===== config.mk =====
export PLATFORM = asap7
export DESIGN_NAME = ram_bist
export DESIGN_NICKNAME = d
export VERILOG_FILES = /design/src/rtl/ram_bist_pkg.sv /design/src/rtl/ram_bist_addr_gen.sv /design/src/rtl/ram_bist.sv
export SDC_FILE = /design/constraint.sdc
export NUM_CORES = 1
export LEC_CHECK = 0
export BUFFER_PORTS_ARGS = -buffer_cell BUFx2_ASAP7_75t_R
export CAP_MARGIN = 20
export CORE_ASPECT_RATIO = 1.1
export CORE_MARGIN = 2
export CORE_UTILIZATION = 55
export CORNER = BC
export CTS_BUF_LIST = BUFx16f_ASAP7_75t_R
export CTS_CLUSTER_SIZE = 40
export DETAILED_ROUTE_END_ITERATION = 12
export PLACE_DENSITY = 0.81
export SLEW_MARGIN = 20
export SYNTH_ARGS = -nofsm -noshare
export SYNTH_HDL_FRONTEND = slang
export SYNTH_SLANG_ARGS = --single-unit

===== constraint.sdc =====
# times in ps, capacitances in fF
create_clock -name clk -period 672 [get_ports clk]
set_input_delay 33.6 -clock clk [delete_from_list [all_inputs] [get_ports clk]]
set_output_delay 33.6 -clock clk [all_outputs]
set_load 1 [all_outputs]

===== src/rtl/ram_bist_pkg.sv =====
`default_nettype none
// ============================================================================
// Module   : ram_bist_pkg
// Desc     : Shared definitions for the March C- RAM self-test engine: FSM
//            state encoding, march element indices, per-element attributes
//            and the data backgrounds.
// Revision : 1.0 - initial release
// ============================================================================
package ram_bist_pkg;

    // FSM state encoding
    localparam logic [2:0] c_st_idle = 3'd0;
    localparam logic [2:0] c_st_wr   = 3'd1;
    localparam logic [2:0] c_st_rd   = 3'd2;
    localparam logic [2:0] c_st_chk  = 3'd3;
    localparam logic [2:0] c_st_done = 3'd4;

    // March element indices
    localparam logic [2:0] c_e0 = 3'd0;
    localparam logic [2:0] c_e1 = 3'd1;
    localparam logic [2:0] c_e2 = 3'd2;
    localparam logic [2:0] c_e3 = 3'd3;
    localparam logic [2:0] c_e4 = 3'd4;
    localparam logic [2:0] c_e5 = 3'd5;

    // Backgrounds at the widest supported word; users slice to DATA_WIDTH
    localparam logic [63:0] c_d0_wide = 64'h0000_0000_0000_0000;
    localparam logic [63:0] c_d1_wide = 64'hFFFF_FFFF_FFFF_FFFF;

    // down    : element walks N-1 .. 0
    // has_wr  : element writes after its read (or, for E0, only writes)
    // exp_one : expected read background is D1
    // wr_one  : written background is D1
    typedef struct packed {
        logic down;
        logic has_wr;
        logic exp_one;
        logic wr_one;
    } elem_attr_t;

    // Descending elements are E3 and E4 only
    function automatic logic elem_is_down(input logic [2:0] elem);
        return (elem == c_e3) || (elem == c_e4);
    endfunction

    // E0 w0; E1 r0,w1; E2 r1,w0; E3 r0,w1; E4 r1,w0; E5 r0
    function automatic elem_attr_t elem_attr(input logic [2:0] elem);
        elem_attr_t attr;
        attr = '0;
        attr.down = elem_is_down(elem);
        case (elem)
            c_e0: begin attr.has_wr = 1'b1; attr.exp_one = 1'b0; attr.wr_one = 1'b0; end
            c_e1: begin attr.has_wr = 1'b1; attr.exp_one = 1'b0; attr.wr_one = 1'b1; end
            c_e2: begin attr.has_wr = 1'b1; attr.exp_one = 1'b1; attr.wr_one = 1'b0; end
            c_e3: begin attr.has_wr = 1'b1; attr.exp_one = 1'b0; attr.wr_one = 1'b1; end
            c_e4: begin attr.has_wr = 1'b1; attr.exp_one = 1'b1; attr.wr_one = 1'b0; end
            c_e5: begin attr.has_wr = 1'b0; attr.exp_one = 1'b0; attr.wr_one = 1'b0; end
            default: attr = '0;
        endcase
        return attr;
    endfunction

endpackage
`default_nettype wire


===== src/rtl/ram_bist_addr_gen.sv =====
`default_nettype none
// ============================================================================
// Module   : ram_bist_addr_gen
// Desc     : Up/down address counter for the march engine. Loads 0 or N-1,
//            steps modulo N, and flags the last address of the current
//            direction with an exact compare.
// Revision : 1.0 - initial release
// ============================================================================
module ram_bist_addr_gen #(
    parameter int ADDR_WIDTH = 4
) (
    input  logic                  clk,
    input  logic                  rst_n,
    input  logic                  i_load,
    input  logic                  i_load_high,
    input  logic                  i_step,
    input  logic                  i_down,
    output logic [ADDR_WIDTH-1:0] o_addr,
    output logic                  o_last
);

    localparam logic [ADDR_WIDTH-1:0] c_addr_max = '1;
    localparam logic [ADDR_WIDTH-1:0] c_addr_one = {{(ADDR_WIDTH-1){1'b0}}, 1'b1};

    logic [ADDR_WIDTH-1:0] r_addr;

    // Load has priority over step; arithmetic wraps naturally at the width
    always_ff @(posedge clk or negedge rst_n) begin
        if (!rst_n) begin
            r_addr <= '0;
        end else if (i_load) begin
            r_addr <= i_load_high ? c_addr_max : '0;
        end else if (i_step) begin
            r_addr <= i_down ? (r_addr - c_addr_one) : (r_addr + c_addr_one);
        end
    end

    assign o_addr = r_addr;
    assign o_last = i_down ? (r_addr == '0) : (r_addr == c_addr_max);

endmodule
`default_nettype wire


===== src/rtl/ram_bist.sv =====
`default_nettype none
// ============================================================================
// Module   : ram_bist
// Desc     : March C- built-in self-test engine for a single-port RAM with a
//            registered read. Owns the RAM port while busy and reports the
//            first mismatch (address, data read, element).
// Revision : 1.0 - initial release
// ============================================================================
module ram_bist
    import ram_bist_pkg::*;
#(
    parameter int DATA_WIDTH = 8,
    parameter int ADDR_WIDTH = 4
) (
    input  logic                  clk,
    input  logic                  rst_n,
    input  logic                  start,
    output logic                  busy,
    output logic                  done,
    output logic                  pass,
    output logic [ADDR_WIDTH-1:0] fail_addr,
    output logic [DATA_WIDTH-1:0] fail_data,
    output logic [2:0]            fail_elem,
    output logic                  ram_we,
    output logic [ADDR_WIDTH-1:0] ram_addr,
    output logic [DATA_WIDTH-1:0] ram_wdata,
    input  logic [DATA_WIDTH-1:0] ram_rdata
);

    localparam logic [DATA_WIDTH-1:0] c_d0 = c_d0_wide[DATA_WIDTH-1:0];
    localparam logic [DATA_WIDTH-1:0] c_d1 = c_d1_wide[DATA_WIDTH-1:0];

    logic [2:0]            r_state;
    logic [2:0]            r_elem;
    logic                  r_busy;
    logic                  r_done;
    logic                  r_pass;
    logic [ADDR_WIDTH-1:0] r_fail_addr;
    logic [DATA_WIDTH-1:0] r_fail_data;
    logic [2:0]            r_fail_elem;
    logic                  r_we;
    logic [DATA_WIDTH-1:0] r_wdata;

    elem_attr_t            w_attr;
    logic [2:0]            w_next_elem;
    logic [DATA_WIDTH-1:0] w_exp;
    logic                  w_mismatch;
    logic [ADDR_WIDTH-1:0] w_addr;
    logic                  w_last;
    logic                  w_load;
    logic                  w_load_high;
    logic                  w_step;

    assign w_attr      = elem_attr(r_elem);
    assign w_next_elem = r_elem + 3'd1;
    assign w_exp       = w_attr.exp_one ? c_d1 : c_d0;
    assign w_mismatch  = (r_state == c_st_chk) && (ram_rdata != w_exp);

    ram_bist_addr_gen #(
        .ADDR_WIDTH (ADDR_WIDTH)
    ) u_addr_gen (
        .clk         (clk),
        .rst_n       (rst_n),
        .i_load      (w_load),
        .i_load_high (w_load_high),
        .i_step      (w_step),
        .i_down      (w_attr.down),
        .o_addr      (w_addr),
        .o_last      (w_last)
    );

    // Address counter control: load element start addresses, step otherwise
    always_comb begin
        w_load      = 1'b0;
        w_load_high = 1'b0;
        w_step      = 1'b0;
        case (r_state)
            c_st_idle, c_st_done: begin
                w_load = start;
            end
            c_st_wr: begin
                if (w_last) begin
                    w_load      = 1'b1;
                    w_load_high = elem_is_down(w_next_elem);
                end else begin
                    w_step = 1'b1;
                end
            end
            c_st_chk: begin
                if (!w_mismatch) begin
                    if (!w_last) begin
                        w_step = 1'b1;
                    end else if (r_elem != c_e5) begin
                        w_load      = 1'b1;
                        w_load_high = elem_is_down(w_next_elem);
                    end
                end
            end
            default: begin
            end
        endcase
    end

    // March sequencer: state, element, RAM strobes and result capture
    always_ff @(posedge clk or negedge rst_n) begin
        if (!rst_n) begin
            r_state     <= c_st_idle;
            r_elem      <= c_e0;
            r_busy      <= 1'b0;
            r_done      <= 1'b0;
            r_pass      <= 1'b0;
            r_fail_addr <= '0;
            r_fail_data <= '0;
            r_fail_elem <= 3'd0;
            r_we        <= 1'b0;
            r_wdata     <= '0;
        end else begin
            case (r_state)
                c_st_idle, c_st_done: begin
                    if (start) begin
                        r_state     <= c_st_wr;
                        r_elem      <= c_e0;
                        r_busy      <= 1'b1;
                        r_done      <= 1'b0;
                        r_pass      <= 1'b0;
                        r_fail_addr <= '0;
                        r_fail_data <= '0;
                        r_fail_elem <= 3'd0;
                        r_we        <= 1'b1;
                        r_wdata     <= c_d0;
                    end
                end
                c_st_wr: begin
                    if (w_last) begin
                        r_state <= c_st_rd;
                        r_elem  <= w_next_elem;
                        r_we    <= 1'b0;
                    end else begin
                        r_we    <= 1'b1;
                        r_wdata <= w_attr.wr_one ? c_d1 : c_d0;
                    end
                end
                c_st_rd: begin
                    // The complementary write is staged for the CHK cycle
                    r_state <= c_st_chk;
                    r_we    <= w_attr.has_wr;
                    r_wdata <= w_attr.wr_one ? c_d1 : c_d0;
                end
                c_st_chk: begin
                    r_we <= 1'b0;
                    if (w_mismatch) begin
                        r_state     <= c_st_done;
                        r_busy      <= 1'b0;
                        r_done      <= 1'b1;
                        r_pass      <= 1'b0;
                        r_fail_addr <= w_addr;
                        r_fail_data <= ram_rdata;
                        r_fail_elem <= r_elem;
                    end else if (w_last && (r_elem == c_e5)) begin
                        r_state <= c_st_done;
                        r_busy  <= 1'b0;
                        r_done  <= 1'b1;
                        r_pass  <= 1'b1;
                    end else begin
                        r_state <= c_st_rd;
                        if (w_last) begin
                            r_elem <= w_next_elem;
                        end
                    end
                end
                default: begin
                    r_state <= c_st_idle;
                end
            endcase
        end
    end

    assign busy      = r_busy;
    assign done      = r_done;
    assign pass      = r_pass;
    assign fail_addr = r_fail_addr;
    assign fail_data = r_fail_data;
    assign fail_elem = r_fail_elem;
    assign ram_addr  = w_addr;
    assign ram_wdata = r_wdata;
    // A CHK write is staged a cycle early; the live compare vetoes it so a
    // failing word is never overwritten.
    assign ram_we    = r_we & ~w_mismatch;

endmodule
`default_nettype wire


# ---- Yosys cells after proc, flatten, opt, wreduce, memory -nomap -nowiden
# Index checks and enable logic that the tools add are counted.
dict set report classes {
  bitwise_logic 2
  n_addsub 3
  mux 53
  n_reduce_logical 22
  n_eq_ne 21
}
# cell count
set ops {}
lappend ops {{8-bit two-way mux} 5}
lappend ops {{3-bit two-way mux} 9}
lappend ops {{4-bit two-way mux} 6}
lappend ops {{8-bit one-hot mux with 3 select lines} 1}
lappend ops {{1-bit two-way mux} 19}
lappend ops {{3-bit one-hot mux with 3 select lines} 2}
lappend ops {{8-bit one-hot mux with 2 select lines} 1}
lappend ops {{3-bit by 2-bit equality test with 1-bit output (second input constant)} 5}
lappend ops {{3-bit equality test (second input constant)} 4}
lappend ops {{2-bit != test (second input constant)} 6}
lappend ops {{3-bit one-hot mux with 4 select lines} 1}
lappend ops {{1-bit one-hot mux with 2 select lines} 5}
lappend ops {{3-bit AND reduction} 3}
lappend ops {{8-bit != test} 1}
lappend ops {{4-bit one-hot mux with 2 select lines} 1}
lappend ops {{3-bit by 1-bit equality test with 1-bit output (second input constant)} 2}
lappend ops {{3-bit zero test} 2}
lappend ops {{3-bit one-hot mux with 2 select lines} 1}
lappend ops {{3-bit nonzero test} 2}
lappend ops {{2-bit OR reduction} 3}
lappend ops {{6-bit OR reduction} 1}
lappend ops {{4-bit by 1-bit adder with 4-bit output (second input constant)} 1}
lappend ops {{4-bit equality test (second input constant)} 1}
lappend ops {{4-bit zero test} 1}
lappend ops {{14 further kinds} 18}
dict set report totals {
  word_cells 112
  regBits 37
}

# ---- Longest topological paths before layout
# Gate-level depths: netlist (run 1).
dict set report logic_depth {
  depth_word 10
  mapped_depth 10
  depth_no_buf 8
}

# ---- By module
# From an unflattened synthesis (run 1), not the netlist that was laid out.
dict set report unflattened {
  cells_unflattened 219
  area_unflattened_um2 28.373
}
# module area_each_um2 seq_area_each_um2 n_inst cells_each
set by_module_without_submodules {}
lappend by_module_without_submodules {ram_bist 23.620 9.856 1 182}
lappend by_module_without_submodules {ram_bist_addr_gen 4.753 1.516 1 37}

# ---- Least setup slack after synthesis (run 1)
# Ideal clock, no wire load.
dict set report synth_path {
  kind {register to register}
  start {register r_elem[1]}
  end {register r_elem[1]}
  required_ps 657.4
  setup_slack_ps 442.7
  synth_period_minus_slack_ps 229.3
  stages_incl_launch_ff 9
  arrival_time_ps 214.7
  path_buffers 1
  cell_sequence {DFFASRHQNx1 XOR2x1 AND4x2 NOR3x2 OR2x2 BUFx6f AOI21x1 AND4x2 AO21x2}
}
dict set report synth_via {
  elab_chain_len 8
  word_cells_on_any_way 25
}
# item line
set synth_lines {}
lappend synth_lines {{start, declared} ram_bist.sv:34} ;# logic [2:0] r_elem;
lappend synth_lines {{start signal, assigned} ram_bist.sv:136} ;# r_elem <= w_next_elem;
lappend synth_lines {{start signal, assigned} ram_bist.sv:167} ;# r_elem <= w_next_elem;
lappend synth_lines {{3-bit by 2-bit equality test with 1-bit output (tied with other cells)} {ram_bist_pkg.sv:43, ram_bist_pkg.sv:51}}
lappend synth_lines {{2-bit OR reduction (no line) (tied with other cells)} --}
lappend synth_lines {{3-bit one-hot mux with 3 select lines or 1-bit two-way mux (tied branches)} ram_bist_pkg.sv:51} ;# case (elem)
lappend synth_lines {{8-bit two-way mux or 1-bit two-way mux (tied branches)} {ram_bist.sv:56, ram_bist_addr_gen.sv:39}}
lappend synth_lines {{8-bit != test or 3-bit two-way mux (tied branches)} {ram_bist.sv:57, ram_bist.sv:134, ram_bist.sv:166}}
lappend synth_lines {{1-bit logical AND or 3-bit two-way mux (tied branches)} {ram_bist.sv:57, ram_bist.sv:159}}
lappend synth_lines {{2-bit != test (no line) or 3-bit two-way mux (tied branches)} --}
lappend synth_lines {{4-bit AND reduction (no line) or 3-bit one-hot mux with 3 select lines (tied branches)} --}
# Several ways; a longest one is shown, not always the timed one. The select of a mux whose other input is x is not followed.
# A chain may end at the register's enable or synchronous reset.

# ---- Worst setup path in the final report (run 1)
# Ends and elaborated chain as after synthesis.

==> results of run 1 <==
-- per-layer routing --
metal	vias to the layer above	wire length [um]	part of all wire, %
M6	0	0	0
M4	21	55	11
M7	-	0	0
M5	0	15	3.0
M1	676	-	-
M2	957	196	39
M3	98	237	47
-- synth_stat cells (all sizes together) --
cell / n / share of area [%]
OR3: 4 / 1.6
AOI211: 1 / 0.70
OA21: 7 / 2.9
TIEHI: 1 / 0.18
NAND2: 5 / 1.8
OR4: 3 / 1.3
DFFASRHQN: 30 / 46
OR2: 5 / 1.9
FA: 1 / 0.82
AO22: 15 / 7.9
AOI22: 1 / 0.58
OAI21: 2 / 0.94
AO21: 18 / 6.4
XNOR2: 1 / 0.64
NOR3: 2 / 1.8
INV: 30 / 5.3
AO31: 1 / 0.94
AOI21: 7 / 3.3
AO32: 2 / 0.94
AND4: 4 / 1.9
OAI22: 1 / 0.58
OA211: 2 / 0.94
AND3: 5 / 1.8
AND2: 8 / 2.8
XOR2: 1 / 0.70
BUF: 14 / 4.9
NOR2: 3 / 1.1
-- through the flow --
step | hold slack, ps | util [%]
finish | 18.0 | 73.2
global route | 18.5 | 73.2
CTS | 18.8 | 73.2
detailed placement | 40.0 | 69.0
global placement | 40.0 | 69.0
floorplan | 16.7 | -
-- state kept, by name (all words and copies together), names as in the netlist --
name               count
busy                   1
r_elem                 3
r_state                3
fail_elem              3
fail_addr              4
fail_data              8
ram_wdata              1
r_we                   1
u_addr_gen.o_addr      4
done                   1
pass                   1
-- worst paths after layout --
check / slack (ps) / end / cells past startpoint / start
worst max-delay path: 421 / r_elem[1] / 7 / r_elem[1]
worst min-delay path: 18 / pass / 1 / rst_n
worst max register to register: 421 / r_elem[1] / 7 / r_elem[1]
worst min register to register: 40 / busy / 1 / busy
max in group asynchronous: 635 / fail_addr[1] / 1 / rst_n
min in group clk: 19 / fail_data[4] / 2 / ram_rdata[4]
-- layout make-up --
cell class	count	area, um2	share of cell area, %
clock buffers	5	1.60	5.14
clock inverters	3	0.190	0.607
inverters	30	1.31	4.20
multi-input cells	99	11.0	35.2
flip-flops and latches	30	11.4	36.4
well taps	50	1.46	4.67
tie cells	30	1.31	4.20
repair buffers	41	2.99	9.57
-- worst reg2reg max path: cells and delay by family, from the launching register on --
kind / cells / stage delay (ps)
compound gates: 3 / 60
xor+xnor: 1 / 28
flops: 1 / 57
simple gates: 3 / 93
-- logic make-up (layout without fill, tap and decap cells) --
logic type / count (synthesis) / in the layout / share of synthesized area (%)
AND/OR/NAND/NOR: 39 / 39 / 15.8
other: 1 / 30 / 0.175
XOR/XNOR: 2 / 2 / 1.35
AO/OA/AOI/OAI: 57 / 57 / 26.1
flip-flops: 30 / 30 / 45.6
buffers and inverters: 44 / 79 / 10.1
adder cells (fa/ha/maj): 1 / 1 / 0.819
-- power groups by stage --
| stage | Clock, mW | Combinational (mW) | Sequential [mW] |
|---|---|---|---|
| global route | 0.104 | 0.204 | 0.123 |
| floorplan | 0 | 0.164 | 0.116 |
| detailed placement | 0 | 0.194 | 0.122 |
| global placement | 0 | 0.194 | 0.121 |
| finish | 0.101 | 0.194 | 0.121 |
| CTS | 0.101 | 0.195 | 0.121 |
==> qor.json, run 1 <==
{
  "grt_busiest_layer": {"value": "M2"},
  "type_of_element_capturing_the_critical_path": {"value": "register"},
  "comb_power_share": {"value": 46.6, "unit": "%"},
  "detail_routed_via_count_per_cell": {"value": 6.08},
  "p_total": {"value": 0.416, "unit": "mW"},
  "cts_tree": {"value": "done"},
  "route.vias.total": {"value": 1752},
  "ctsLongestPathBuffers": {"value": 2},
  "startpoint_type": {"value": "register"},
  "grt_pass1_wl": {"value": 803, "unit": "um"},
  "gr-usage-m3": {"value": 10.1, "unit": "%"},
  "synthToLayoutAreaGrowth": {"value": 25.3, "unit": "%"},
  "final_layout_size_suffix_gt1_share": {"value": 34.9, "unit": "%"},
  "hold_buffers": {"value": 0},
  "timing_max_transition_violations_final": {"value": 0},
  "synth_area_per_cell": {"value": 0.143, "unit": "um2"},
  "core.rowCount": {"value": 25},
  "dp.cells": {"value": 280},
  "grt_max_degree": {"value": 31},
  "setup_viol": {"value": 0},
  "fin_ws": {"value": 421, "unit": "ps"},
  "cp_slowest_cell": {"value": "DFFASRHQNx1_ASAP7_75t_R"},
  "netlist_area_before_placement": {"value": 24.9, "unit": "um2"},
  "clk_pin_slew_worst_paths": {"value": 8, "unit": "ps"},
  "layout.cells.most_common_list": {"value": "BUFx2_ASAP7_75t_R, INVx1_ASAP7_75t_R, DFFASRHQNx1_ASAP7_75t_R, TIEHIx1_ASAP7_75t_R, AO21x1_ASAP7_75t_R"},
  "gp_congestion": {"value": 0.537},
  "longest_individual_stage_delay_on_the_worst_path": {"value": 57, "unit": "ps"},
  "design.die.area": {"value": 115, "unit": "um2"},
  "powerDensity": {"value": 13300, "unit": "nW/um2"},
  "fin_cells": {"value": 288},
  "clkPwrFrac": {"value": 24.3, "unit": "%"},
  "timing_worst_setup_path_type": {"value": "reg -> reg"},
  "max_freq": {"value": 3980, "unit": "MHz"},
  "final_period_minus_worst_setup_slack": {"value": 251, "unit": "ps"},
  "die_h": {"value": 11.1, "unit": "um"},
  "crit_family": {"value": "simple AND/OR/NAND/NOR gates"},
  "dp.final_hpwl": {"value": 395, "unit": "um"},
  "first_iter_violations": {"value": 69},
  "finalCritPeriodShare": {"value": 37.4, "unit": "%"},
  "routed_wirelength": {"value": 504, "unit": "um"},
  "yosysWarnings": {"value": 1},
  "clock_sink_count": {"value": 30},
  "min-delay-path-class": {"value": "in -> async"},
  "power_leakage": {"value": 15.6, "unit": "nW"},
  "clk_root_buffer_cell": {"value": "BUFx16f_ASAP7_75t_R"},
  "start_util": {"value": 58.5, "unit": "%"},
  "ys_seq_elements": {"value": 30},
  "worstPathCellList": {"value": "XOR2x1 -> AOI211x1 -> NOR3x2 -> OR2x2 -> AOI21x1 -> AND4x2 -> AO21x2"},
  "grtUsagem4": {"value": 2.52, "unit": "%"},
  "globalRouteTotalUtil": {"value": 5.31, "unit": "%"},
  "post_cts.repair.setup_buffers": {"value": 0},
  "netSwitchingFraction": {"value": 36.4, "unit": "%"},
  "timing.critical_path.buf_inv": {"value": 0},
  "pin_count": {"value": 42},
  "cap_viol_max_count": {"value": 0},
  "cts_resized": {"value": 0},
  "core": {"value": 42.6, "unit": "um2"},
  "power_report.internal_total": {"value": 0.265, "unit": "mW"},
  "worst_ir_drop_vdd": {"value": 2.88, "unit": "mV"},
  "postSynthCellCount": {"value": 174},
  "first_global_vias": {"value": 1622},
  "placed_cell_area": {"value": 29.4, "unit": "um2"},
  "postRouteAntennaNets": {"value": 0},
  "drt_pass1_iterations": {"value": 3},
  "seq_power_share": {"value": 29.0, "unit": "%"},
  "post_route_cell_area": {"value": 31.2, "unit": "um2"},
  "finClkSkew": {"value": 1.76, "unit": "ps"},
  "total_switching_power": {"value": 0.151, "unit": "mW"},
  "groute.layer.m2.usage": {"value": 11.7, "unit": "%"},
  "tritoncts.num_buffers": {"value": 5},
  "mostFrequentLayoutCell": {"value": "BUFx2_ASAP7_75t_R"},
  "tns": {"value": 0, "unit": "ps"},
  "antenna_cells_inserted": {"value": 0},
  "worst_slew_margin_rel": {"value": 70.8, "unit": "%"},
  "layout.nets": {"value": 249},
  "run_status": {"value": "finished, final reports clean"},
  "report.final.hold_viol_count": {"value": 0},
  "cp_data_arrival_time": {"value": 268, "unit": "ps"},
  "synth_cell_type_count": {"value": 35},
  "place_worst_setup_slack": {"value": 423, "unit": "ps"},
  "worst-path-max-fanout": {"value": 17},
  "unrepaired_setup_endpoints_after_global_routing": {"value": "false"},
  "fillCellCount": {"value": 220},
  "synth_sequential_area_ratio": {"value": 45.6, "unit": "%"},
  "cp.required": {"value": 689, "unit": "ps"},
  "worst_skew_pair.late_latency": {"value": 31, "unit": "ps"},
  "buffer_ports.inserted": {"value": 41},
  "worstMarginPinSlew": {"value": 93.5, "unit": "ps"},
  "overflow": {"value": 0},
  "drcViolationCount": {"value": 0},
  "cts_max_level": {"value": 2},
  "chipWidth": {"value": 10.4, "unit": "um"},
  "wl_per_cell": {"value": 1.75, "unit": "um"}
}
No activity file was read; power rests on OpenSTA's default activity.
==> inputs of run 2 (changes only) <==
--- a/config.mk
+++ b/config.mk
@@ -9,12 +9,12 @@
 export CAP_MARGIN = 20
 export CORE_ASPECT_RATIO = 1.1
 export CORE_MARGIN = 2
-export CORE_UTILIZATION = 55
+export CORE_UTILIZATION = 50
 export CORNER = BC
 export CTS_BUF_LIST = BUFx16f_ASAP7_75t_R
 export CTS_CLUSTER_SIZE = 40
 export DETAILED_ROUTE_END_ITERATION = 12
-export PLACE_DENSITY = 0.81
+export PLACE_DENSITY = 0.78
 export SLEW_MARGIN = 20
 export SYNTH_ARGS = -nofsm -noshare
 export SYNTH_HDL_FRONTEND = slang
==> constraint.sdc (replaced) <==
# times in ps, capacitances in fF
create_clock -name clk -period 230 [get_ports clk]
set_input_delay 11.5 -clock clk [delete_from_list [all_inputs] [get_ports clk]]
set_output_delay 11.5 -clock clk [all_outputs]
set_load 1 [all_outputs]
==> qor.json, run 2 (synthesized netlist as in run 1, its figures left out) <==
{
  "seq_power_share": {"value": 25.8, "unit": "%", "change": "was 29.0%"},
  "routed_wirelength": {"value": 523, "unit": "um", "change": "was 504 um"},
  "report.final.hold_viol_count": {"value": 0, "change": "unchanged"},
  "setup_viol": {"value": 0, "change": "unchanged"},
  "fillCellCount": {"value": 253, "change": "was 220"},
  "min_from": {"value": "start"},
  "clkPwrFrac": {"value": 23.0, "unit": "%", "change": "was 24.3%"},
  "type_of_element_capturing_the_critical_path": {"value": "register", "change": "unchanged"},
  "routed-wl-m4": {"value": 39, "unit": "um", "change": "was 55 um"},
  "grt_max_degree": {"value": 31, "change": "unchanged"},
  "overflow": {"value": 0, "change": "unchanged"},
  "start_util": {"value": 53.5, "unit": "%", "change": "was 58.5%"},
  "max_freq": {"value": 4490, "unit": "MHz", "change": "was 3980 MHz"},
  "crit_family": {"value": "simple AND/OR/NAND/NOR gates", "change": "unchanged"},
  "m3WireLength": {"value": 262, "unit": "um", "change": "was 237 um"},
  "cts_max_level": {"value": 2, "change": "unchanged"},
  "rr_endpoint": {"value": "r_elem[1]", "change": "unchanged"},
  "gp_congestion": {"value": 0.540, "change": "was 0.537"},
  "fin_cells": {"value": 312, "change": "was 288"},
  "postRouteAntennaNets": {"value": 0, "change": "unchanged"},
  "top_layer_used_by_detailed_routing": {"value": "M5", "change": "unchanged"},
  "endpoint": {"value": "r_elem[1]", "change": "unchanged"},
  "buffer_ports.inserted": {"value": 41, "change": "unchanged"},
  "grt_pass1_wl": {"value": 822, "unit": "um", "change": "was 803 um"},
  "clock_sink_count": {"value": 30, "change": "unchanged"},
  "timing_max_transition_violations_final": {"value": 0, "change": "unchanged"},
  "antenna_cells_inserted": {"value": 0, "change": "unchanged"},
  "core.rowCount": {"value": 26, "change": "was 25"},
  "placed_cell_area": {"value": 30.6, "unit": "um2", "change": "was 29.4 um2"},
  "clk_pin_slew_worst_paths": {"value": 8, "unit": "ps", "change": "about the same"},
  "layout.nets": {"value": 271, "change": "was 249"},
  "p_total": {"value": 1.27, "unit": "mW", "change": "was 0.416 mW"},
  "cp_slowest_cell": {"value": "DFFASRHQNx1_ASAP7_75t_R", "change": "unchanged"},
  "comb_power_share": {"value": 51.3, "unit": "%", "change": "was 46.6%"},
  "drcViolationCount": {"value": 0, "change": "unchanged"},
  "timing.critical_path.from": {"value": "r_elem[2]", "change": "was r_elem[1]"},
  "tritoncts.num_buffers": {"value": 5, "change": "unchanged"},
  "die_h": {"value": 11.4, "unit": "um", "change": "was 11.1 um"},
  "powerDensity": {"value": 38300, "unit": "nW/um2", "change": "was 13300 nW/um2"},
  "tns": {"value": 0, "unit": "ps", "change": "unchanged"},
  "layout.cells.most_common_list": {"value": "BUFx2_ASAP7_75t_R, INVx1_ASAP7_75t_R, DFFASRHQNx1_ASAP7_75t_R, TIEHIx1_ASAP7_75t_R, AO21x1_ASAP7_75t_R", "change": "unchanged"},
  "first_iter_violations": {"value": 25, "change": "was 69"},
  "finClkSkew": {"value": 1.74, "unit": "ps", "change": "was 1.76 ps"},
  "worst_ir_drop_vdd": {"value": 7.89, "unit": "mV", "change": "was 2.88 mV"},
  "globalRouteTotalUtil": {"value": 5.19, "unit": "%", "change": "was 5.31%"},
  "netSwitchingFraction": {"value": 35.5, "unit": "%", "change": "was 36.4%"},
  "synthToLayoutAreaGrowth": {"value": 32.6, "unit": "%", "change": "was 25.3%"},
  "dp.final_hpwl": {"value": 419, "unit": "um", "change": "was 395 um"},
  "utilization": {"value": 70.9, "unit": "%", "change": "was 73.2%"},
  "worst-path-max-fanout": {"value": 7, "change": "was 17"},
  "cts_tree": {"value": "done", "change": "unchanged"},
  "timing_worst_setup_path_type": {"value": "reg -> reg", "change": "unchanged"},
  "longest_individual_stage_delay_on_the_worst_path": {"value": 48, "unit": "ps", "change": "was 57 ps"},
  "number_of_flip_flops_in_the_largest_register": {"value": 8, "change": "unchanged"},
  "holdWs": {"value": 1.84, "unit": "ps", "change": "was 18.0 ps"},
  "pin_count": {"value": 42, "change": "unchanged"},
  "detail_routed_via_count_per_cell": {"value": 5.96, "change": "was 6.08"},
  "ctsLongestPathBuffers": {"value": 2, "change": "unchanged"},
  "m2Wirelength": {"value": 194, "unit": "um", "change": "was 196 um"},
  "total_switching_power": {"value": 0.450, "unit": "mW", "change": "was 0.151 mW"},
  "startpoint_type": {"value": "register", "change": "unchanged"},
  "cp.required": {"value": 247, "unit": "ps", "change": "was 689 ps"},
  "worstPathCellList": {"value": "XOR2x1 -> AND4x2 -> NOR3x2 -> OR2x2 -> AOI21x1 -> AND4x2 -> AO21x2", "change": "was XOR2x1 -> AOI211x1 -> NOR3x2 -> OR2x2 -> AOI21x1 -> AND4x2 -> AO21x2"},
  "clk_root_buffer_cell": {"value": "BUFx16f_ASAP7_75t_R", "change": "unchanged"},
  "core": {"value": 46.6, "unit": "um2", "change": "was 42.6 um2"},
  "critical_path.most_common_cell": {"value": "AND4x2_ASAP7_75t_R"},
  "worstMarginPinSlew": {"value": 97.6, "unit": "ps", "change": "was 93.5 ps"},
  "post_route_cell_area": {"value": 33.1, "unit": "um2", "change": "was 31.2 um2"},
  "worst_slew_margin_rel": {"value": 69.5, "unit": "%", "change": "was 70.8%"},
  "route.vias.total": {"value": 1859, "change": "was 1752"},
  "run_status": {"value": "finished, final reports clean", "change": "unchanged"},
  "finalCritPeriodShare": {"value": 96.8, "unit": "%", "change": "was 37.4%"},
  "fin_ws": {"value": 7.33, "unit": "ps", "change": "was 421 ps"},
  "timing.critical_path.buf_inv": {"value": 0, "change": "unchanged"},
  "unrepaired_setup_endpoints_after_global_routing": {"value": "false", "change": "unchanged"},
  "first_global_vias": {"value": 1682, "change": "was 1622"},
  "power_report.internal_total": {"value": 0.817, "unit": "mW", "change": "was 0.265 mW"},
  "wl_per_cell": {"value": 1.68, "unit": "um", "change": "was 1.75 um"},
  "mostFrequentLayoutCell": {"value": "BUFx2_ASAP7_75t_R", "change": "unchanged"},
  "final_period_minus_worst_setup_slack": {"value": 223, "unit": "ps", "change": "was 251 ps"},
  "design.die.area": {"value": 122, "unit": "um2", "change": "was 115 um2"},
  "dp.cells": {"value": 295, "change": "was 280"},
  "min-delay-path-class": {"value": "in -> reg", "change": "was in -> async"},
  "cap_viol_max_count": {"value": 0, "change": "unchanged"},
  "drt_pass1_iterations": {"value": 2, "change": "was 3"},
  "power_leakage": {"value": 17.2, "unit": "nW", "change": "was 15.6 nW"},
  "cp_data_arrival_time": {"value": 239, "unit": "ps", "change": "was 268 ps"},
  "place_worst_setup_slack": {"value": 10.2, "unit": "ps", "change": "was 423 ps"},
  "cp_num_cells": {"value": 7, "change": "unchanged"},
  "ff2ff_setup_slack": {"value": 7, "unit": "ps", "change": "was 421 ps"},
  "holdPathStages": {"value": 3},
  "post_cts.repair.setup_buffers": {"value": 0, "change": "unchanged"},
  "worstRegToRegCells": {"value": 7, "change": "unchanged"},
  "timing.rr.start": {"value": "r_elem[2]", "change": "was r_elem[1]"},
  "worst_skew_pair.late_latency": {"value": 31, "unit": "ps", "change": "about the same"},
  "final_layout_size_suffix_gt1_share": {"value": 40.0, "unit": "%", "change": "was 34.9%"},
  "chipWidth": {"value": 10.7, "unit": "um", "change": "was 10.4 um"}
}
==> run 2: what timing repair did <==
item | 4_1_cts | 5_1_grt
hold buffers | 9 | 0
setup endpoints to repair | 0 | 0
resized for setup | 0 | 0
hold endpoints to repair | 33 | 0
==> run 2: power groups by stage <==
stage | combinational (mW) | clock [mW] | sequential, mW
global placement | 0.645 | 0 | 0.328
CTS | 0.655 | 0.292 | 0.327
global route | 0.681 | 0.299 | 0.331
floorplan | 0.479 | 0 | 0.339
detailed placement | 0.650 | 0 | 0.329
finish | 0.649 | 0.291 | 0.327
==> run 2: worst reg2reg max path, delay by kind of cell (launching register included) <==
family / cells / stage delay (ps)
compound gates: 2 / 37
xor+xnor: 1 / 22
flops: 1 / 48
simple gates: 4 / 101
==> run 2: routing by layer <==
metal / up-vias / GRT usage, %
M6: 0 / 0
M5: 0 / 2.23
M3: 104 / 10.6
M1: 718 / -
M2: 1005 / 10.7
M4: 32 / 1.77
M7: - / 0
==> run 2: worst min path at each step <==
stage / to / slack (ps)
floorplan: busy / -5
global placement: fail_data[0] / 29
detailed placement: fail_data[0] / 29
CTS: r_state[2] / 2
global route: r_state[2] / 2
finish: r_state[2] / 2
==> run 2: layout make-up <==
class                   instances  area, um2  area share (%)
clock buffers                   5       1.60            4.85
clock inverters                 3      0.160           0.485
multi-input cells              99       11.0            33.3
repair buffers                 63       4.78            14.5
tie cells                      30       1.31            3.97
inverters                      30       1.31            3.97
flip-flops and latches         30       11.4            34.4
well taps                      52       1.52            4.59
